This design was run with modified .lib files in place of the original ASAP7 PDK's. Gate delays, capacitances and power were changed (see the excerpt below), so these are not the results of the original ASAP7. The PDK's .lef, .gds and wire RC files are unchanged.

`src/rtl/lifo_req_arbiter.sv`:
```
// Round-robin arbiter serialising N_REQ push/pop requesters onto one shared LIFO stack.
// Latency: push or error response 1 cycle after grant, successful pop response 2 cycles after grant.
// Backpressure: req_ready grants at most one requester per cycle and none during POP_WAIT; responses cannot be stalled.
module lifo_req_arbiter #(
    parameter int N_REQ = 4,
    parameter int WIDTH = 8,
    parameter int DEPTH = 8,
    parameter int ID_W  = 2,
    parameter int LVL_W = 4
) (
    input  logic                   clk,
    input  logic                   rstn,
    input  logic [N_REQ-1:0]       req_valid,
    input  logic [N_REQ-1:0]       req_op,
    input  logic [N_REQ*WIDTH-1:0] req_data,
    output logic [N_REQ-1:0]       req_ready,
    output logic                   rsp_valid,
    output logic [ID_W-1:0]        rsp_id,
    output logic                   rsp_err,
    output logic [WIDTH-1:0]       rsp_data,
    output logic [LVL_W-1:0]       level,
    output logic                   busy,
    output logic                   lifo_push,
    output logic                   lifo_pop,
    output logic [WIDTH-1:0]       lifo_din,
    input  logic [WIDTH-1:0]       lifo_dout,
    input  logic                   lifo_full,
    input  logic                   lifo_empty
);

    typedef enum logic [0:0] {
        ST_IDLE     = 1'b0,
        ST_POP_WAIT = 1'b1
    } state_t;

    state_t           r_state;
    state_t           w_state_nxt;
    logic [ID_W-1:0]  r_rr_ptr;
    logic [ID_W-1:0]  r_pop_id;
    logic [LVL_W-1:0] r_level;
    logic             r_rsp_valid;
    logic [ID_W-1:0]  r_rsp_id;
    logic             r_rsp_err;
    logic [WIDTH-1:0] r_rsp_data;

    logic [ID_W:0]    w_idx;
    logic             w_found;
    logic [ID_W-1:0]  w_win;
    logic             w_grant;
    logic             w_sel_op;
    logic [WIDTH-1:0] w_sel_data;

    // Winner search: first valid requester starting at the round-robin pointer, wrapping modulo N_REQ.
    always_comb begin
        w_idx   = '0;
        w_found = 1'b0;
        w_win   = '0;
        for (int i = 0; i < N_REQ; i++) begin
            w_idx = {1'b0, r_rr_ptr} + (ID_W+1)'(i);
            if (w_idx >= (ID_W+1)'(N_REQ)) begin
                w_idx = w_idx - (ID_W+1)'(N_REQ);
            end
            if (!w_found && req_valid[w_idx[ID_W-1:0]]) begin
                w_found = 1'b1;
                w_win   = w_idx[ID_W-1:0];
            end
        end
    end

    // Grants are only issued out of reset and while idle; POP_WAIT is the cycle the stack read data lands.
    assign w_grant    = rstn && (r_state == ST_IDLE) && w_found;
    assign w_sel_op   = req_op[w_win];
    assign w_sel_data = req_data[int'(w_win)*WIDTH +: WIDTH];

    // Next-state logic plus grant and stack strobes; errors consume the grant but never strobe the stack.
    always_comb begin
        w_state_nxt = r_state;
        req_ready   = '0;
        lifo_push   = 1'b0;
        lifo_pop    = 1'b0;
        lifo_din    = '0;
        if (w_grant) begin
            req_ready[w_win] = 1'b1;
            if (!w_sel_op) begin
                if (!lifo_full) begin
                    lifo_push = 1'b1;
                    lifo_din  = w_sel_data;
                end
            end else if (!lifo_empty) begin
                lifo_pop    = 1'b1;
                w_state_nxt = ST_POP_WAIT;
            end
        end else if (r_state == ST_POP_WAIT) begin
            w_state_nxt = ST_IDLE;
        end
    end

    // State register.
    always_ff @(posedge clk) begin
        if (!rstn) begin
            r_state <= ST_IDLE;
        end else begin
            r_state <= w_state_nxt;
        end
    end

    // Round-robin pointer, occupancy tracking and the registered response pulse.
    always_ff @(posedge clk) begin
        if (!rstn) begin
            r_rr_ptr    <= '0;
            r_pop_id    <= '0;
            r_level     <= '0;
            r_rsp_valid <= 1'b0;
            r_rsp_id    <= '0;
            r_rsp_err   <= 1'b0;
            r_rsp_data  <= '0;
        end else begin
            r_rsp_valid <= 1'b0;
            if (w_grant) begin
                r_rr_ptr <= (w_win == ID_W'(N_REQ-1)) ? '0 : w_win + ID_W'(1);
                if (!w_sel_op) begin
                    r_rsp_valid <= 1'b1;
                    r_rsp_id    <= w_win;
                    r_rsp_err   <= lifo_full;
                    r_rsp_data  <= '0;
                    if (!lifo_full) begin
                        r_level <= r_level + LVL_W'(1);
                    end
                end else if (lifo_empty) begin
                    r_rsp_valid <= 1'b1;
                    r_rsp_id    <= w_win;
                    r_rsp_err   <= 1'b1;
                    r_rsp_data  <= '0;
                end else begin
                    r_level  <= r_level - LVL_W'(1);
                    r_pop_id <= w_win;
                end
            end else if (r_state == ST_POP_WAIT) begin
                r_rsp_valid <= 1'b1;
                r_rsp_id    <= r_pop_id;
                r_rsp_err   <= 1'b0;
                r_rsp_data  <= lifo_dout;
            end
        end
    end

    assign rsp_valid = r_rsp_valid;
    assign rsp_id    = r_rsp_id;
    assign rsp_err   = r_rsp_err;
    assign rsp_data  = r_rsp_data;
    assign level     = r_level;
    assign busy      = (r_state == ST_POP_WAIT);

endmodule

```
`config.mk`:
```
export PLATFORM = asap7
export DESIGN_NAME = lifo_req_arbiter
export DESIGN_NICKNAME = d
export VERILOG_FILES = /design/src/rtl/lifo_req_arbiter.sv
export SDC_FILE = /design/constraint.sdc
export NUM_CORES = 1
export LEC_CHECK = 0
export ABC_AREA = 1
export BUFFER_PORTS_ARGS = -buffer_cell BUFx2_ASAP7_75t_R
export CAP_MARGIN = 10
export CORE_ASPECT_RATIO = 0.75
export CORE_MARGIN = 1
export CORE_UTILIZATION = 51
export CORNER = TC
export CTS_CLUSTER_SIZE = 10
export DETAILED_ROUTE_END_ITERATION = 10
export PLACE_DENSITY = 0.86
export SETUP_SLACK_MARGIN = 2.0
export SLEW_MARGIN = 20
export SYNTH_ARGS = -nofsm -noshare
export SYNTH_HDL_FRONTEND = slang
export SYNTH_SLANG_ARGS = --single-unit
export TC_NLDM_LIB_FILES = /design/modified/asap7sc7p5t_AO_RVT_TT_nldm_211120.lib /design/modified/asap7sc7p5t_INVBUF_RVT_TT_nldm_220122.lib /design/modified/asap7sc7p5t_OA_RVT_TT_nldm_211120.lib /design/modified/asap7sc7p5t_SIMPLE_RVT_TT_nldm_211120.lib /design/modified/asap7sc7p5t_SEQ_RVT_TT_nldm_220123.lib
```
`constraint.sdc`:
```
# times in ps, capacitances in fF
create_clock -name clk -period 550 [get_ports clk]
set_input_delay 110 -clock clk [delete_from_list [all_inputs] [get_ports clk]]
set_output_delay 110 -clock clk [all_outputs]
set_load 1 [all_outputs]
```
`asap7_excerpts/config.mk`:
```
# Some lines of asap7/config.mk
# A value set with ?= is a default, which the design's own settings replace.
export DONT_USE_CELLS          = *x1p*_ASAP7* *xp*_ASAP7*
export DONT_USE_CELLS          += SDF* ICG*
export IO_PLACER_H             ?= M4
export IO_PLACER_V             ?= M5
export PLACE_DENSITY ?= 0.60
export MIN_ROUTING_LAYER       ?= M2
export MIN_CLK_ROUTING_LAYER   ?= M4
export MAX_ROUTING_LAYER       ?= M7
```
`asap7_excerpts/tech.lef`:
```
# Some lines of asap7/lef/asap7_tech_1x_201209.lef
LAYER M2
  TYPE ROUTING ;
  DIRECTION HORIZONTAL ;
  WIDTH 0.018 ;
  PITCH 0.045 0.036 ;
END M2
LAYER M3
  TYPE ROUTING ;
  DIRECTION VERTICAL ;
  PITCH 0.036 ;
  WIDTH 0.018 ;
END M3
LAYER M4
  TYPE ROUTING ;
  DIRECTION HORIZONTAL ;
  PITCH 0.048 ;
  WIDTH 0.024 ;
END M4
LAYER M5
  TYPE ROUTING ;
  DIRECTION VERTICAL ;
  PITCH 0.048 ;
  WIDTH 0.024 ;
END M5
LAYER M6
  TYPE ROUTING ;
  DIRECTION HORIZONTAL ;
  PITCH 0.064 ;
  WIDTH 0.032 ;
END M6
LAYER M7
  TYPE ROUTING ;
  DIRECTION VERTICAL ;
  PITCH 0.064 ;
  WIDTH 0.032 ;
  TYPE ROUTING ;
  DIRECTION VERTICAL ;
END M7
# Some lines of asap7/lef/asap7sc7p5t_28_R_1x_220121a.lef
SITE asap7sc7p5t
  CLASS CORE ;
  SIZE 0.054 BY 0.270 ;
END asap7sc7p5t
```
`asap7_excerpts/setRC.tcl`:
```
# Some lines of asap7/setRC.tcl
# kohm/um and fF/um, for estimates until the routed wires are extracted.
set_layer_rc -layer M2 -resistance 4.62311E-02 -capacitance 1.84542E-01
set_layer_rc -layer M3 -resistance 3.63251E-02 -capacitance 1.53955E-01
set_layer_rc -layer M4 -resistance 2.03083E-02 -capacitance 1.89434E-01
set_layer_rc -layer M5 -resistance 1.93005E-02 -capacitance 1.71593E-01
set_layer_rc -layer M6 -resistance 1.18619E-02 -capacitance 1.76146E-01
set_layer_rc -layer M7 -resistance 1.25311E-02 -capacitance 1.47030E-01
set_wire_rc -signal -resistance 3.23151E-02 -capacitance 1.73323E-01
set_wire_rc -clock -resistance 5.13971E-02 -capacitance 1.44549E-01
```
`asap7_excerpts/modified/cells.lib`:
```
/* Modified .lib (not the original ASAP7 values) */
/* Excerpt of the modified library that the flow read. Cells: for some kinds of gate, the type with
   the most instances after synthesis of run 1. Some cells of the worst setup path after synthesis
   of run 1 are included. Delay tables are given for some arcs of that path, cut to the rows and
   columns near its slews and loads. Further tables are examples, with their first few index points
   only. All files have the units and conditions of the first. Other cells, attributes and tables
   are omitted. */
/* /design/modified/asap7sc7p5t_AO_RVT_TT_nldm_211120.lib (modified) */
library (asap7sc7p5t_AO_RVT_TT_nldm_211120) {
  delay_model : table_lookup;
  capacitive_load_unit (1,ff);
  leakage_power_unit : "1pW";
  time_unit : "1ps";
  voltage_unit : "1V";
  input_threshold_pct_fall : 50;
  input_threshold_pct_rise : 50;
  nom_voltage : 0.7;
  output_threshold_pct_fall : 50;
  output_threshold_pct_rise : 50;
  slew_lower_threshold_pct_fall : 10;
  slew_lower_threshold_pct_rise : 10;
  slew_upper_threshold_pct_fall : 90;
  slew_upper_threshold_pct_rise : 90;
  lu_table_template (delay_template_7x7_x1) {
    variable_1 : input_net_transition;
    variable_2 : total_output_net_capacitance;
  }
  power_lut_template (power_template_7x7_x1) {
    variable_1 : input_transition_time;
    variable_2 : total_output_net_capacitance;
  }
  cell (AOI21x1_ASAP7_75t_R) {
    area : 0.11664;
    leakage_power () {
      value : 151.081;
    }
    pin (Y) {
      direction : output;
      function : "(!A1 * !B) + (!A2 * !B)";
      max_capacitance : 23.04;
      timing () {
        related_pin : "A1";
        timing_sense : negative_unate;
        timing_type : combinational;
        cell_fall (delay_template_7x7_x1) {
          index_1 ("20, 40");
          index_2 ("1.44, 2.88, 5.76");
          values ( \
            "10.2646, 13.2622, 18.8823", \
            "13.3736, 17.2889, 23.6181" \
          );
        }
      }
      internal_power () {
        related_pin : "B";
        when : "(!A1 * !A2)";
        rise_power (power_template_7x7_x1) {
          index_1 ("5, 10");
          index_2 ("0.36, 0.72");
          values ( \
            "0.200389, 0.203507", \
            "0.19585, 0.199729" \
          );
        }
      }
    }
    pin (A1) {
      direction : input;
      capacitance : 1.29052;
    }
    pin (A2) {
      direction : input;
      capacitance : 1.11742;
    }
    pin (B) {
      direction : input;
      capacitance : 1.31587;
    }
  }
}
/* /design/modified/asap7sc7p5t_INVBUF_RVT_TT_nldm_220122.lib (modified) */
library (asap7sc7p5t_INVBUF_RVT_TT_nldm_211120) {
  lu_table_template (delay_template_7x7_x1) {
    variable_1 : input_net_transition;
    variable_2 : total_output_net_capacitance;
  }
  cell (BUFx2_ASAP7_75t_R) {
    area : 0.0729;
    leakage_power () {
      value : 152.797;
    }
    pin (Y) {
      direction : output;
      function : "A";
      max_capacitance : 92.16;
      timing () {
        related_pin : "A";
        timing_sense : positive_unate;
        timing_type : combinational;
        cell_rise (delay_template_7x7_x1) {
          index_1 ("5, 10");
          index_2 ("1.44, 2.88, 5.76");
          values ( \
            "22.795, 27.258, 35.3002", \
            "25.1878, 29.557, 37.7466" \
          );
        }
      }
    }
    pin (A) {
      direction : input;
      capacitance : 0.502222;
    }
  }
  cell (INVx1_ASAP7_75t_R) {
    area : 0.04374;
    leakage_power () {
      value : 60.879;
    }
    pin (Y) {
      direction : output;
      function : "!A";
      max_capacitance : 46.08;
      timing () {
        related_pin : "A";
        timing_sense : negative_unate;
        timing_type : combinational;
        cell_rise (delay_template_7x7_x1) {
          index_1 ("10, 20, 40");
          index_2 ("5.76, 11.52");
          values ( \
            "33.0487, 59.1577", \
            "37.3261, 63.2981", \
            "45.9562, 71.8899" \
          );
        }
      }
    }
    pin (A) {
      direction : input;
      capacitance : 0.712917;
    }
  }
}
/* /design/modified/asap7sc7p5t_OA_RVT_TT_nldm_211120.lib (modified) */
library (asap7sc7p5t_OA_RVT_TT_nldm_211120) {
  lu_table_template (delay_template_7x7_x1) {
    variable_1 : input_net_transition;
    variable_2 : total_output_net_capacitance;
  }
  cell (OA21x2_ASAP7_75t_R) {
    area : 0.10206;
    leakage_power () {
      value : 282.737;
    }
    pin (Y) {
      direction : output;
      function : "(A1 * B) + (A2 * B)";
      max_capacitance : 92.16;
      timing () {
        related_pin : "A2";
        timing_sense : positive_unate;
        timing_type : combinational;
        cell_fall (delay_template_7x7_x1) {
          index_1 ("5, 10");
          index_2 ("1.44, 2.88");
          values ( \
            "20.1872, 23.1225", \
            "21.3459, 24.2907" \
          );
        }
      }
    }
    pin (A1) {
      direction : input;
      capacitance : 0.593512;
    }
    pin (A2) {
      direction : input;
      capacitance : 0.625833;
    }
    pin (B) {
      direction : input;
      capacitance : 0.61274;
    }
  }
}
/* /design/modified/asap7sc7p5t_SIMPLE_RVT_TT_nldm_211120.lib (modified) */
library (asap7sc7p5t_SIMPLE_RVT_TT_nldm_211120) {
  lu_table_template (delay_template_7x7_x1) {
    variable_1 : input_net_transition;
    variable_2 : total_output_net_capacitance;
  }
  power_lut_template (power_template_7x7_x1) {
    variable_1 : input_transition_time;
    variable_2 : total_output_net_capacitance;
  }
  cell (AND2x2_ASAP7_75t_R) {
    area : 0.08748;
    leakage_power () {
      value : 226.177;
    }
    pin (Y) {
      direction : output;
      function : "(A * B)";
      max_capacitance : 92.16;
      timing () {
        related_pin : "A";
        timing_sense : positive_unate;
        timing_type : combinational;
        cell_rise (delay_template_7x7_x1) {
          index_1 ("5, 10, 20");
          index_2 ("1.44, 2.88, 5.76");
          values ( \
            "23.3497, 27.6554, 35.1361", \
            "24.8052, 29.0979, 36.6074", \
            "27.5792, 31.8645, 39.3548" \
          );
        }
      }
    }
    pin (A) {
      direction : input;
      capacitance : 0.44466;
    }
    pin (B) {
      direction : input;
      capacitance : 0.484216;
    }
  }
  cell (FAx1_ASAP7_75t_R) {
    area : 0.20412;
    leakage_power () {
      value : 214.311;
    }
    pin (CON) {
      direction : output;
      function : "(!A * !B) + (!A * !CI) + (!B * !CI)";
      max_capacitance : 46.08;
      timing () {
        related_pin : "A";
        timing_sense : negative_unate;
        timing_type : combinational;
        cell_rise (delay_template_7x7_x1) {
          index_1 ("5, 10");
          index_2 ("0.72, 1.44, 2.88");
          values ( \
            "17.0978, 22.1133, 32.0896", \
            "18.522, 23.5854, 33.5495" \
          );
        }
      }
    }
    pin (SN) {
      direction : output;
      function : "(A * B * !CI) + (A * !B * CI) + (!A * B * CI) + (!A * !B * !CI)";
      max_capacitance : 46.08;
    }
    pin (A) {
      direction : input;
      capacitance : 1.79042;
    }
    pin (B) {
      direction : input;
      capacitance : 1.95678;
    }
    pin (CI) {
      direction : input;
      capacitance : 1.46457;
    }
  }
  cell (NAND2x1_ASAP7_75t_R) {
    area : 0.08748;
    leakage_power () {
      value : 95.7973;
    }
    pin (Y) {
      direction : output;
      function : "(!A) + (!B)";
      max_capacitance : 46.08;
      internal_power () {
        related_pin : "B";
        rise_power (power_template_7x7_x1) {
          index_1 ("5, 10, 20");
          index_2 ("0.72, 1.44, 2.88");
          values ( \
            "0.180322, 0.187495, 0.193305", \
            "0.173228, 0.178848, 0.185349", \
            "0.166211, 0.170487, 0.176964" \
          );
        }
      }
    }
    pin (A) {
      direction : input;
      capacitance : 0.940674;
    }
    pin (B) {
      direction : input;
      capacitance : 0.940814;
    }
  }
  cell (NAND2x2_ASAP7_75t_R) {
    area : 0.1458;
    pin (Y) {
      direction : output;
      function : "(!A) + (!B)";
      max_capacitance : 92.16;
      timing () {
        related_pin : "A";
        timing_sense : negative_unate;
        timing_type : combinational;
        cell_fall (delay_template_7x7_x1) {
          index_1 ("20, 40");
          index_2 ("1.44, 2.88, 5.76");
          values ( \
            "9.26112, 11.4702, 15.4241", \
            "11.502, 14.2402, 18.8886" \
          );
        }
      }
    }
    pin (A) {
      direction : input;
      capacitance : 1.82595;
    }
    pin (B) {
      direction : input;
      capacitance : 1.93754;
    }
  }
  cell (NOR2x1_ASAP7_75t_R) {
    area : 0.08748;
    leakage_power () {
      value : 88.6278;
    }
    pin (Y) {
      direction : output;
      function : "(!A * !B)";
      max_capacitance : 46.08;
      timing () {
        related_pin : "B";
        timing_sense : negative_unate;
        timing_type : combinational;
        cell_fall (delay_template_7x7_x1) {
          index_1 ("40, 80");
          index_2 ("1.44, 2.88, 5.76, 11.52");
          values ( \
            "18.7914, 25.1561, 34.938, 52.8657", \
            "24.9221, 33.7002, 46.7545, 66.928" \
          );
        }
      }
    }
    pin (A) {
      direction : input;
      capacitance : 1.07146;
    }
    pin (B) {
      direction : input;
      capacitance : 1.08838;
    }
  }
  cell (OR3x1_ASAP7_75t_R) {
    area : 0.08748;
    leakage_power () {
      value : 127.435;
    }
    pin (Y) {
      direction : output;
      function : "(A) + (B) + (C)";
      max_capacitance : 46.08;
      timing () {
        related_pin : "A";
        timing_sense : positive_unate;
        timing_type : combinational;
        cell_rise (delay_template_7x7_x1) {
          index_1 ("5, 10, 20");
          index_2 ("0.72, 1.44, 2.88");
          values ( \
            "16.0987, 19.8016, 26.8386", \
            "18.1263, 21.8222, 28.8704", \
            "21.605, 25.3099, 32.3658" \
          );
        }
      }
    }
    pin (A) {
      direction : input;
      capacitance : 0.467292;
    }
    pin (B) {
      direction : input;
      capacitance : 0.436919;
    }
    pin (C) {
      direction : input;
      capacitance : 0.437145;
    }
  }
}
/* /design/modified/asap7sc7p5t_SEQ_RVT_TT_nldm_220123.lib (modified) */
library (asap7sc7p5t_SEQ_RVT_TT_nldm_220123) {
  lu_table_template (delay_template_7x7) {
    variable_1 : input_net_transition;
    variable_2 : total_output_net_capacitance;
  }
  power_lut_template (passive_power_template_7x1) {
    variable_1 : input_transition_time;
  }
  cell (DFFHQNx1_ASAP7_75t_R) {
    area : 0.2916;
    leakage_power () {
      value : 232.034;
    }
    pin (QN) {
      direction : output;
      function : "IQN";
      max_capacitance : 46.08;
      timing () {
        related_pin : "CLK";
        timing_sense : non_unate;
        timing_type : rising_edge;
        cell_rise (delay_template_7x7) {
          index_1 ("5, 10, 20");
          index_2 ("0.72, 1.44, 2.88");
          values ( \
            "37.9773, 41.9244, 48.3529", \
            "39.3752, 43.3267, 49.7565", \
            "42.0144, 45.967, 52.3961" \
          );
        }
      }
    }
    pin (CLK) {
      direction : input;
      capacitance : 0.379789;
      internal_power () {
        when : "(!D * !QN)";
        fall_power (passive_power_template_7x1) {
          index_1 ("5, 10, 20");
          values ( \
            "0.45907, 0.456324, 0.451605" \
          );
        }
      }
    }
    pin (D) {
      direction : input;
      capacitance : 0.447058;
    }
    ff (IQN,IQNN) {
      clocked_on : "CLK";
      next_state : "!D";
    }
  }
}
```
# results with the modified .lib
# [Cells and area after synthesis of run 1, for the excerpt's cell types]
[synth_cells_by_type] cell_type="NAND2x1" count=41 area_um2=3.587
[synth_cells_by_type] cell_type="INVx1" count=33 area_um2=1.443
[synth_cells_by_type] cell_type="AOI21x1" count=29 area_um2=3.383
[synth_cells_by_type] cell_type="OA21x2" count=26 area_um2=2.654
[synth_cells_by_type] cell_type="DFFHQNx1" count=21 area_um2=6.124
[synth_cells_by_type] cell_type="NAND2x2" count=16 area_um2=2.333
[synth_cells_by_type] cell_type="NOR2x1" count=13 area_um2=1.137
[synth_cells_by_type] cell_type="BUFx2" count=3 area_um2=0.219
[synth_cells_by_type] cell_type="AND2x2" count=2 area_um2=0.175
[synth_cells_by_type] cell_type="FAx1" count=1 area_um2=0.204
[synth_cells_by_type] cell_type="OR3x1" count=1 area_um2=0.087
[synth_cells_by_type] cell_type="types not in the excerpt (19)" count=57 area_um2=7.509
[synth_cells_by_type] cell_type="total" count=243 area_um2=28.854

# [Worst setup path after synthesis of run 1, arc by arc]
# Ideal clock, no wire load.
[synth_launch] kind="input port to output port" input_arrival_ps=110.0
[synth_path_arcs] cell_type="INVx1" pins="A -> Y" edge_in_out="rise -> fall" input_slew_ps=0.0 fanout=3 output_load_fF=3.90 arc_delay_ps=16.8 t_out_ps=126.8
[synth_path_arcs] cell_type="NAND2x1" pins="B -> Y" edge_in_out="fall -> rise" input_slew_ps=31.7 fanout=3 output_load_fF=3.89 arc_delay_ps=27.3 t_out_ps=154.1
[synth_path_arcs] cell_type="NAND2x2" pins="A -> Y" edge_in_out="rise -> fall" input_slew_ps=39.8 fanout=1 output_load_fF=1.76 arc_delay_ps=12.1 t_out_ps=166.2
[synth_path_arcs] cell_type="NAND2x2" pins="A -> Y" edge_in_out="fall -> rise" input_slew_ps=11.5 fanout=3 output_load_fF=3.39 arc_delay_ps=14.6 t_out_ps=180.8
[synth_path_arcs] cell_type="NOR2x2" pins="B -> Y" edge_in_out="rise -> fall" input_slew_ps=19.4 fanout=2 output_load_fF=3.05 arc_delay_ps=14.4 t_out_ps=195.2
[synth_path_arcs] cell_type="NAND2x2" pins="B -> Y" edge_in_out="fall -> rise" input_slew_ps=17.9 fanout=4 output_load_fF=5.16 arc_delay_ps=18.3 t_out_ps=213.6
[synth_path_arcs] cell_type="AOI21x1" pins="A1 -> Y" edge_in_out="rise -> fall" input_slew_ps=26.9 fanout=5 output_load_fF=3.57 arc_delay_ps=16.1 t_out_ps=229.6
[synth_path_arcs] cell_type="INVx1" pins="A -> Y" edge_in_out="fall -> rise" input_slew_ps=20.9 fanout=10 output_load_fF=7.12 arc_delay_ps=43.8 t_out_ps=273.5
[synth_path_arcs] cell_type="NOR2x1" pins="B -> Y" edge_in_out="rise -> fall" input_slew_ps=74.5 fanout=8 output_load_fF=3.63 arc_delay_ps=35.8 t_out_ps=309.3
[synth_path_arcs] cell_type="AO22x1" pins="B1 -> Y" edge_in_out="fall -> fall" input_slew_ps=39.6 fanout=1 output_load_fF=0.63 arc_delay_ps=24.2 t_out_ps=333.5
[synth_path_arcs] cell_type="OA21x2" pins="A2 -> Y" edge_in_out="fall -> fall" input_slew_ps=7.7 fanout=1 output_load_fF=1.00 arc_delay_ps=19.9 t_out_ps=353.4
[synth_path_end] arrival_ps=353.4 required_ps=440.0 slack_ps=86.6

# results with the modified .lib
==> results of run 1 <==
[placed cells by master (no fill, tap or decap)]
| cell type | Yosys | layout |
|---|---|---|
| OAI22x1 | 1 | 1 |
| BUFx3 | 1 | 12 |
| OA211x2 | 1 | 1 |
| NAND3x2 | 1 | 2 |
| OA21x2 | 26 | 26 |
| INVx2 | 2 | 3 |
| AOI22x1 | 2 | 2 |
| NAND2x1 | 41 | 40 |
| NAND2x2 | 16 | 17 |
| INVx1 | 33 | 32 |
| AO21x1 | 13 | 13 |
| OR3x1 | 1 | 1 |
| BUFx4f | 0 | 1 |
| BUFx2 | 3 | 85 |
| AO22x1 | 8 | 8 |
| AO32x1 | 1 | 1 |
| AOI211x1 | 5 | 5 |
| NOR2x1 | 13 | 13 |
| AO21x2 | 1 | 1 |
| NAND3x1 | 4 | 4 |
| BUFx6f | 1 | 6 |
| OAI21x1 | 5 | 5 |
| AND3x1 | 1 | 1 |
| DFFHQNx1 | 21 | 21 |
| AOI21x1 | 29 | 29 |
| NOR2x2 | 4 | 5 |
| FAx1 | 1 | 1 |
| INVx3 | 2 | 1 |
| INVx4 | 0 | 1 |
| BUFx10 | 0 | 1 |
| AO31x2 | 2 | 2 |
| AND2x2 | 2 | 2 |
[through the flow]
step / setup slack (ps) / hold slack, ps / util / total power [uW]
final: 15.7 / 40.0 / 0.712 / 549
after floorplan: 86.6 / 39.7 / - / 422
after global placement: 25.7 / 41.3 / 0.667 / 475
after detailed placement: 19.6 / 41.8 / 0.667 / 479
after global routing: 1.48 / 42.1 / 0.712 / 572
after CTS: 4.34 / 39.9 / 0.690 / 518
[power breakdown]
group	total, uW	switching [uW]	internal (uW)
clock network	24.5	12.5	12.0
logic	454	274	180
registers	70.8	12.9	57.9
[final cells by class]
cell class	count	area share
repair buffers	101	0.210
clock buffers	4	0.0111
inverters	37	0.0454
well taps	46	0.0351
flip-flops and latches	21	0.160
multi-input cells	180	0.538
[worst max path at each step]
stage / to / slack [ps]
finish: lifo_din[7] / 16
CTS: lifo_din[7] / 4
global route: lifo_din[4] / 1
global placement: lifo_din[7] / 26
detailed placement: lifo_din[7] / 20
floorplan: lifo_din[0] / 87
[cells by family after synthesis]
kind of cell               share of synthesized area
AOI/OAI and AO/OA                              0.378
DFF                                            0.212
adders and majority gates                    0.00707
buffers and inverters                         0.0930
and+or+nand+nor                                0.309
[registers in the layout (all words and copies together), names as in the netlist]
register / count
r_pop_id: 2
busy: 1
rsp_err: 1
rsp_valid: 1
level: 4
rsp_data: 8
rsp_id: 2
r_rr_ptr: 2
[cells in the mapped netlist]
cell	number
BUFx12f	2
BUFx6f	1
OAI22x1	1
DFFHQNx1	21
OA21x2	26
INVx1	33
INVx2	2
NOR2x2	4
FAx1	1
NAND3x2	1
NOR2x1	13
OR3x1	1
BUFx2	3
AOI22x1	2
AO21x2	1
NAND2x1	41
BUFx3	1
AO31x2	2
NAND2x2	16
NAND3x1	4
AND2x2	2
OAI21x1	5
AO21x1	13
AO32x1	1
AOI211x1	5
INVx3	2
AO22x1	8
OA211x2	1
AOI21x1	29
AND3x1	1
[timing repair]
action                                 CTS  global route
gates resized for setup                  5             5
gates cloned                             0             3
hold buffers                             0             0
pin swaps                                0             3
endpoints found under the hold margin    0             0
setup endpoints to repair               10            10
setup buffers                            5             6
[worst reg2reg max path: cells and delay by family (launching register included)]
family / cells / stage delay [ps]
buffers and inverters: 4 / 145
AOI/OAI and AO/OA: 5 / 125
DFF: 1 / 65
and+or+nand+nor: 4 / 79
[metal layers]
metal  vias up  share of wire  global-route usage
M1        1005              -                   -
M4          43           0.17              0.0317
M7           -              0                   0
M6           0              0                   0
M2        1229           0.36               0.198
M5           0          0.067              0.0313
M3         175           0.40               0.155
==> key figures, run 1 <==
Drt
  • Vias post-DR: roughly 2500
  • WL M2: roughly 230 um
  • Wire length on M3: between 200 and 300 um
  • Pre-Repair DR Iteration Count: 3
  • Drt total wl: approximately 650 um
  • Via density: between 6 and 7
  • ANT nets after route: 0
  • M4 routed WL: about 110 um
  • WL per Instance: roughly 1.7 um
  • Drc violations: 0
  • Starting DRC count in detailed routing: 55

Die
  • Die X-Extent: between 10 and 15 um
  • Core Region: approximately 54 um^2
  • Die Y-Extent: approximately 8.5 um
  • Die area: between 90 and 100 um^2
  • Row count: 23
  • Starting Density: 0.538
  • Ports: between 80 and 90

Critical path
  • Setup crit end kind: output port
  • Critical Path AT: ~420 ps
  • Worst Path Required: between 400 and 500 ps
  • Delay of the slowest critical-path stage: 65 ps
  • CP cell instances: BUFx6f -> BUFx3 -> OAI21x1 -> NAND2x2 -> NAND2x1 -> AOI21x1 -> AOI21x1 -> INVx2 -> BUFx3 -> OA21x2 -> OA21x2 -> BUFx2
  • CP Buf/Inv Count: 5
  • Slowest CP cell: DFFHQNx1
  • Crit path from: r_rr_ptr[0]$_SDFFE_PN0P_
  • R2R depth: 13
  • Worst setup SP type: register
  • Worst r2r dst: rsp_id[0]$_SDFFE_PN0P_
  • Crit-path max FO: 8
  • Family with the most delay on the worst path: buffers and inverters
  • FF-to-FF setup slack: about 130 ps
  • R2r startpoint: r_rr_ptr[0]$_SDFFE_PN0P_
  • CP Depth: 12
  • Setup CP Type: reg2out

Min path
  • WHS Endpoint: r_pop_id[1]$_SDFFE_PN0P_
  • Hold path startpoint: r_pop_id[1]$_SDFFE_PN0P_
  • HP Class: reg2reg
  • Hold Path Cell Cnt: 1

Synthesis
  • Sequential fraction of the synthesis area: 0.212
  • #FFs+latches synth: 21
  • Synth Instances: roughly 240
  • Syn Nets: slightly below 300
  • Ranking of synthesized cells by area: DFFHQNx1 21%, NAND2x1 12%, AOI21x1 12%
  • YS warnings: 1
  • Avg Inst Size Synth: about 0.12 um^2
  • Post-synth top area cell: DFFHQNx1
  • Post-synth top area share: 0.212
  • Yosys cell types: 30
  • Post-Synthesis Cell Area: around 29 um^2

Clocking
  • Clock transition at path regs: 44 ps
  • CTS tree: done
  • Clock sink total: 21
  • Clk Latency, worst-skew pair: roughly 63 ps
  • Clock Tree Buf Depth: 2
  • Root Driver: BUFx2
  • CTS H-tree depth: 1
  • Total clock buffers created by CTS: 3

Placement
  • GP Congestion: about 0.5
  • HPWL Detailed: between 500 and 600 um
  • Placed cell area: between 30 and 40 um^2
  • I/O Buffers: roughly 80
  • DP Cell Count: between 300 and 400

STA
  • Endpoints failing setup: 0
  • Rel. slew slack: 0.281
  • Final Hold Viols: 0
  • Worst Tran Pin Value: 230 ps
  • Total negative slack: 0 ps
  • Clk_skew: between 5 and 6 ps
  • Post-layout min period: ~530 ps
  • Fmax: between 1500 and 2000 MHz
  • Final Cycle Share: 0.971
  • RSZ-0062 raised after global routing: false
  • Pins Over Slew Limit: 0

Global route
  • Pin count of the biggest net entering global routing: 18
  • First-pass GRT wire length: slightly above 1000 um
  • Total track usage: 0.0853
  • GRT overflow: 0
  • Vias in the first global route: 2285

Power and ir drop
  • Pwr dens: between 10000 and 15000 nW/um^2
  • Peak supply drop: just over 0.005 V
  • Pleak: 0.0376 uW

Final layout
  • Fraction of final layout cells sized beyond drive strength 1: 0.484
  • FF+latch area: 6.12 um^2
  • Layout Cells excl Fill: 389
  • Nets: approximately 400
  • Filler instances: approximately 290
  • Final instance area: 38.2 um^2
  • Area delta synth->final: 32.3%
  • Multi-input logic area: roughly 21 um^2
  • Diode count: 0

Run status
  • Outcome: complete, no violations

Job
  • Max cap viols: 0
No activity file was read; power rests on OpenSTA's default activity.
==> run 2, diff against run 1 <==
--- a/config.mk
+++ b/config.mk
@@ -14,7 +14,7 @@
 export CORNER = TC
 export CTS_CLUSTER_SIZE = 10
 export DETAILED_ROUTE_END_ITERATION = 10
-export PLACE_DENSITY = 0.86
+export PLACE_DENSITY = 0.82
 export SETUP_SLACK_MARGIN = 2.0
 export SLEW_MARGIN = 20
 export SYNTH_ARGS = -nofsm -noshare
# results with the modified .lib
==> key figures, run 2 (same netlist as run 1, synthesis figures left out) <==
Run status
  • Outcome: complete, no violations (unchanged)

Drt
  • Drt total wl: 629 um (was 645 um)
  • Via density: 6.34 (was 6.30)
  • M4 routed WL: 84 um (was 108 um)
  • WL M2: 226 um (was 233 um)
  • Vias post-DR: 2408 (was 2452)
  • Pre-Repair DR Iteration Count: 4 (was 3)
  • ANT nets after route: 0 (unchanged)
  • Starting DRC count in detailed routing: 59 (was 55)
  • WL per Instance: 1.66 um (about the same)
  • Drc violations: 0 (unchanged)
  • Wire length on M3: 266 um (was 259 um)

STA
  • Clk_skew: 5.23 ps (was 5.72 ps)
  • Fmax: 1860 MHz (was 1870 MHz)
  • Endpoints failing setup: 0 (unchanged)
  • Rel. slew slack: 0.277 (was 0.281)
  • Final Cycle Share: 0.977 (was 0.971)
  • Min Hold Slack: 39.3 ps (was 40.0 ps)
  • Worst Tran Pin Value: 231 ps (was 230 ps)
  • RSZ-0062 raised after global routing: false (unchanged)
  • Post-layout min period: 537 ps (was 534 ps)
  • Final Hold Viols: 0 (unchanged)
  • Pins Over Slew Limit: 0 (unchanged)
  • Total negative slack: 0 ps (unchanged)

Placement
  • Placed cell area: 35.8 um^2 (unchanged)
  • GP Congestion: 0.502 (was 0.513)
  • I/O Buffers: 82 (unchanged)
  • HPWL Detailed: 526 um (was 507 um)

Die
  • Ports: 83 (unchanged)
  • Row count: 23 (unchanged)
  • Die Y-Extent: 8.51 um (unchanged)
  • Core Region: 53.7 um^2 (unchanged)
  • Starting Density: 0.538 (unchanged)
  • Die X-Extent: 10.7 um (unchanged)
  • Die area: 91.0 um^2 (unchanged)

Critical path
  • Critical Path AT: 427 ps (was 424 ps)
  • Delay of the slowest critical-path stage: 64 ps (was 65 ps)
  • CP cell instances: INVx4 -> BUFx3 -> NAND2x2 -> NAND2x1 -> NAND2x2 -> NAND2x1 -> NAND2x2 -> AOI21x1 -> INVx2 -> BUFx6f -> OA21x2 -> OA21x2 -> BUFx2 (was BUFx6f -> BUFx3 -> OAI21x1 -> NAND2x2 -> NAND2x1 -> AOI21x1 -> AOI21x1 -> INVx2 -> BUFx3 -> OA21x2 -> OA21x2 -> BUFx2)
  • Family with the most delay on the worst path: buffers and inverters (unchanged)
  • CP dominant cell by count: NAND2x2
  • Setup CP Type: reg2out (unchanged)
  • Crit-path max FO: 9 (was 8)
  • Setup crit end kind: output port (unchanged)
  • Worst Path Required: 440 ps (about the same)
  • CP Buf/Inv Count: 5 (unchanged)
  • Slowest CP cell: DFFHQNx1 (unchanged)
  • Worst setup SP type: register (unchanged)

Power and ir drop
  • Pleak: 0.0360 uW (was 0.0376 uW)
  • Pwr dens: 14100 nW/um^2 (was 14400 nW/um^2)
  • Peak supply drop: 0.00559 V (was 0.00516 V)

Final layout
  • Filler instances: 292 (was 291)
  • Most common cell after layout, fill and taps aside: BUFx2 (unchanged)
  • Multi-input logic area: 20.2 um^2 (was 20.5 um^2)
  • Commonest non-fill, non-tap cells in the layout: 85 x BUFx2, 40 x NAND2x1, 32 x INVx1 (unchanged)
  • Max reg flops: 8 (unchanged)
  • Diode count: 0 (unchanged)
  • Final instance area: 37.0 um^2 (was 38.2 um^2)
  • Area delta synth->final: 28.2% (was 32.3%)
  • Nets: 388 (was 397)
  • FF+latch area: 6.12 um^2 (unchanged)
  • Fraction of final layout cells sized beyond drive strength 1: 0.476 (was 0.484)

Global route
  • GRT M4 Usage: 0.0322 (was 0.0317)
  • M2 GRT Util: 0.196 (was 0.198)
  • GRT overflow: 0 (unchanged)
  • First-pass GRT wire length: 1020 um (was 1010 um)
  • GRT busiest layer: M2 (unchanged)
  • Total track usage: 0.0861 (was 0.0853)
  • M3 usage: 0.157 (was 0.155)
  • Vias in the first global route: 2320 (was 2285)
  • Pin count of the biggest net entering global routing: 18 (unchanged)

Min path
  • HP Class: reg2reg (unchanged)

Clocking
  • CTS H-tree depth: 1 (unchanged)
  • CTS tree: done (unchanged)
  • Clk Latency, worst-skew pair: 61 ps (was 63 ps)
  • Hold_buf cts: 0 (unchanged)
  • Root Driver: BUFx2 (unchanged)
  • Clock transition at path regs: 43 ps (was 44 ps)
  • Clock sink total: 21 (unchanged)
  • Total clock buffers created by CTS: 3 (unchanged)
  • Clock Tree Buf Depth: 2 (unchanged)

Job
  • Max cap viols: 0 (unchanged)
run 2: layer usage:
metal	share of wire	vias to the layer above
M7	0	-
M6	0	0
M5	0.081	0
M4	0.13	52
M3	0.42	153
M2	0.36	1218
M1	-	985
run 2: final cells by class:
type,count,area share
inverter,37,0.0469
timing repair buffer,94,0.193
clock buffer,4,0.0114
multi-input combinational,178,0.547
sequential,21,0.166
tap,46,0.0363
run 2: stage by stage:
stage	total power (uW)	util	setup WS (ps)	std cells
6_report	521	0.689	12.7	380
5_1_grt	544	0.689	0.839	380
4_1_cts	513	0.684	7.73	379
3_5_place_dp	481	0.667	20.9	371
3_3_place_gp	475	0.667	27.9	371
2_1_floorplan	422	-	86.6	243
run 2: path summary, 6_finish.rpt:
path	endpoint	cells after the start	startpoint	slack, ps
worst min register to register	r_pop_id[1]$_SDFFE_PN0P_	1	r_pop_id[1]$_SDFFE_PN0P_	39
worst max-delay path	lifo_din[6]	13	r_rr_ptr[0]$_SDFFE_PN0P_	13
worst min-delay path	r_pop_id[1]$_SDFFE_PN0P_	1	r_pop_id[1]$_SDFFE_PN0P_	39
worst max register to register	rsp_id[0]$_SDFFE_PN0P_	14	r_rr_ptr[0]$_SDFFE_PN0P_	130
run 2: timing repair:
action / 4_1_cts / 5_1_grt
setup endpoints to repair: 8 / 9
cloned: 0 / 1
setup buffers: 4 / 0
gates resized for setup: 4 / 5
hold endpoints to repair: 0 / 0
run 2: power by group:
| group | switching (uW) | internal (uW) |
|---|---|---|
| clock | 12.1 | 12.0 |
| combinational | 266 | 160 |
| sequential | 12.9 | 58.0 |
==> run 3, diff against run 2 <==
--- a/config.mk
+++ b/config.mk
@@ -14,6 +14,7 @@
 export CORNER = TC
 export CTS_CLUSTER_SIZE = 10
 export DETAILED_ROUTE_END_ITERATION = 10
+export GPL_TIMING_DRIVEN = 0
 export PLACE_DENSITY = 0.82
 export SETUP_SLACK_MARGIN = 2.0
 export SLEW_MARGIN = 20
# results with the modified .lib
==> key figures, run 3 (same netlist as run 1, synthesis figures left out) <==
Clocking
  • Root Driver: BUFx2 (unchanged)
  • Hold_buf cts: 0 (unchanged)
  • Clock sink total: 21 (unchanged)
  • Clock transition at path regs: 40 ps (was 43 ps)
  • Total clock buffers created by CTS: 3 (unchanged)
  • Clk Latency, worst-skew pair: 60 ps (was 61 ps)
  • CTS tree: done (unchanged)
  • CTS H-tree depth: 1 (unchanged)
  • Clock Tree Buf Depth: 2 (unchanged)

Critical path
  • Critical Path AT: 420 ps (was 427 ps)
  • Crit-path max FO: 10 (was 9)
  • Family with the most delay on the worst path: buffers and inverters (unchanged)
  • R2R depth: 14 (unchanged)
  • Setup crit end kind: output port (unchanged)
  • CP Buf/Inv Count: 4 (was 5)
  • Slowest CP cell: DFFHQNx2 (was DFFHQNx1)
  • Worst r2r dst: rsp_data[4]$_SDFFE_PN0P_ (was rsp_id[0]$_SDFFE_PN0P_)
  • Worst setup SP type: register (unchanged)
  • R2r startpoint: r_rr_ptr[1]$_SDFFE_PN0P_ (was r_rr_ptr[0]$_SDFFE_PN0P_)
  • Setup CP Type: reg2out (unchanged)
  • Worst Path Required: 440 ps (about the same)
  • Delay of the slowest critical-path stage: 65 ps (was 64 ps)
  • Crit path from: r_rr_ptr[0]$_SDFFE_PN0P_ (unchanged)
  • CP Depth: 13 (unchanged)
  • CP dominant cell by count: OA21x2 (was NAND2x2)
  • CP endpoint: lifo_din[3] (was lifo_din[6])
  • CP cell instances: INVx3 -> BUFx12f -> NAND2x2 -> AOI21x1 -> NOR2x2 -> NAND2x2 -> NOR2x2 -> AOI21x1 -> BUFx4f -> OA21x2 -> OA21x2 -> OA21x2 -> BUFx2 (was INVx4 -> BUFx3 -> NAND2x2 -> NAND2x1 -> NAND2x2 -> NAND2x1 -> NAND2x2 -> AOI21x1 -> INVx2 -> BUFx6f -> OA21x2 -> OA21x2 -> BUFx2)
  • FF-to-FF setup slack: 145 ps (was 130 ps)

Drt
  • Via density: 6.23 (was 6.34)
  • Wire length on M3: 249 um (was 266 um)
  • Drc violations: 0 (unchanged)
  • Pre-Repair DR Iteration Count: 3 (was 4)
  • WL per Instance: 1.56 um (was 1.66 um)
  • Drt total wl: 596 um (was 629 um)
  • ANT nets after route: 0 (unchanged)
  • Vias post-DR: 2375 (was 2408)
  • M4 routed WL: 74 um (was 84 um)
  • WL M2: 226 um (unchanged)
  • Starting DRC count in detailed routing: 62 (was 59)

Final layout
  • Diode count: 0 (unchanged)
  • Commonest non-fill, non-tap cells in the layout: 87 x BUFx2, 41 x NAND2x1, 32 x INVx1 (was 85 x BUFx2, 40 x NAND2x1, 32 x INVx1)
  • Most common cell after layout, fill and taps aside: BUFx2 (unchanged)
  • Area delta synth->final: 29.6% (was 28.2%)
  • Post-layout util: 0.697 (was 0.689)
  • Final instance area: 37.4 um^2 (was 37.0 um^2)
  • Filler instances: 318 (was 292)
  • Fraction of final layout cells sized beyond drive strength 1: 0.484 (was 0.476)
  • Nets: 389 (was 388)
  • Max reg flops: 8 (unchanged)

STA
  • Post-layout min period: 530 ps (was 537 ps)
  • Endpoints failing setup: 0 (unchanged)
  • Rel. slew slack: 0.628 (was 0.277)
  • Pins Over Slew Limit: 0 (unchanged)
  • Final Cycle Share: 0.964 (was 0.977)
  • RSZ-0062 raised after global routing: false (unchanged)
  • Worst Tran Pin Value: 119 ps (was 231 ps)
  • Min Hold Slack: 40.0 ps (was 39.3 ps)
  • Final Hold Viols: 0 (unchanged)
  • Fmax: 1890 MHz (was 1860 MHz)
  • Clk_skew: 4.04 ps (was 5.23 ps)

Power and ir drop
  • Pwr dens: 14000 nW/um^2 (was 14100 nW/um^2)
  • Peak supply drop: 0.00540 V (was 0.00559 V)
  • Pleak: 0.0368 uW (was 0.0360 uW)
  • Total power: 523 uW (was 521 uW)

Die
  • Core Region: 53.7 um^2 (unchanged)
  • Die Y-Extent: 8.51 um (unchanged)
  • Ports: 83 (unchanged)
  • Row count: 23 (unchanged)
  • Die area: 91.0 um^2 (unchanged)
  • Starting Density: 0.538 (unchanged)
  • Die X-Extent: 10.7 um (unchanged)

Min path
  • HP Class: reg2reg (unchanged)

Placement
  • Placed cell area: 36.2 um^2 (was 35.8 um^2)
  • I/O Buffers: 82 (unchanged)
  • HPWL Detailed: 502 um (was 526 um)
  • GP Congestion: 0.510 (was 0.502)

Global route
  • First-pass GRT wire length: 966 um (was 1020 um)
  • Total track usage: 0.0821 (was 0.0861)
  • GRT overflow: 0 (unchanged)
  • Vias in the first global route: 2251 (was 2320)
  • Pin count of the biggest net entering global routing: 12 (was 18)

Job
  • Max cap viols: 0 (unchanged)

Run status
  • Outcome: complete, no violations (unchanged)
==> run 3: worst min-delay path by stage <==
| stage | startpoint | cells after the start | to | slack [ps] |
|---|---|---|---|---|
| floorplan | r_pop_id[1]$_SDFFE_PN0P_ | 1 | r_pop_id[1]$_SDFFE_PN0P_ | 40 |
| global placement | r_pop_id[1]$_SDFFE_PN0P_ | 1 | r_pop_id[1]$_SDFFE_PN0P_ | 42 |
| detailed placement | r_pop_id[1]$_SDFFE_PN0P_ | 1 | r_pop_id[1]$_SDFFE_PN0P_ | 42 |
| CTS | r_pop_id[1]$_SDFFE_PN0P_ | 1 | r_pop_id[1]$_SDFFE_PN0P_ | 40 |
| global route | r_pop_id[1]$_SDFFE_PN0P_ | 1 | r_pop_id[1]$_SDFFE_PN0P_ | 42 |
| finish | r_pop_id[1]$_SDFFE_PN0P_ | 1 | r_pop_id[1]$_SDFFE_PN0P_ | 40 |
==> run 3: layout make-up <==
type                    count  area [um^2]  area share
multi-input cells         178         20.3       0.543
repair buffers             88         6.56       0.175
flip-flops and latches     21         6.15       0.165
inverters                  37         1.72      0.0460
well taps                  46         1.34      0.0359
plain buffers               7         1.04      0.0277
clock buffers               4        0.292     0.00780
==> run 3: layer usage <==
metal	GRT usage	share of wire	vias up
M1	-	-	986
M2	0.187	0.38	1190
M3	0.149	0.42	149
M4	0.0308	0.12	50
M5	0.0353	0.077	0
M6	0	0	0
M7	0	0	-
==> run 3: worst register-to-register path: stages (launching register included) <==
cell and delay (ps):
DFFHQNx2 68, INVx3 27, NAND2x1 12, NAND2x1 31, NAND2x1 21, NAND2x1 20, NAND3x1 16, NAND3x2 29
OAI21x1 26, BUFx6f 33, AO21x2 26, AOI21x1 24, BUFx12f 38, NAND2x1 15, AOI21x1 8
==> run 3: report_power, final <==
group | internal (uW) | total (uW) | switching [uW]
combinational | 168 | 433 | 265
sequential | 58.5 | 71.7 | 13.2
clock | 6.71 | 18.3 | 11.6
total | 233 | 523 | 290
==> run 3: metrics by stage <==
stage / setup TNS [ps] / instances / setup slack, ps
floorplan: 0 / 243 / 86.6
global placement: 0 / 371 / 0.0698
detailed placement: -26.5 / 371 / -4.12
CTS: 0 / 375 / 6.94
global route: 0 / 381 / 1.96
finish: 0 / 381 / 19.6
==> run 3: repair_timing <==
action                                  in CTS  in global routing
setup buffers                                0                  6
endpoints found under the setup margin       8                  9
resized for setup                            3                  6
pin swaps                                    0                  1
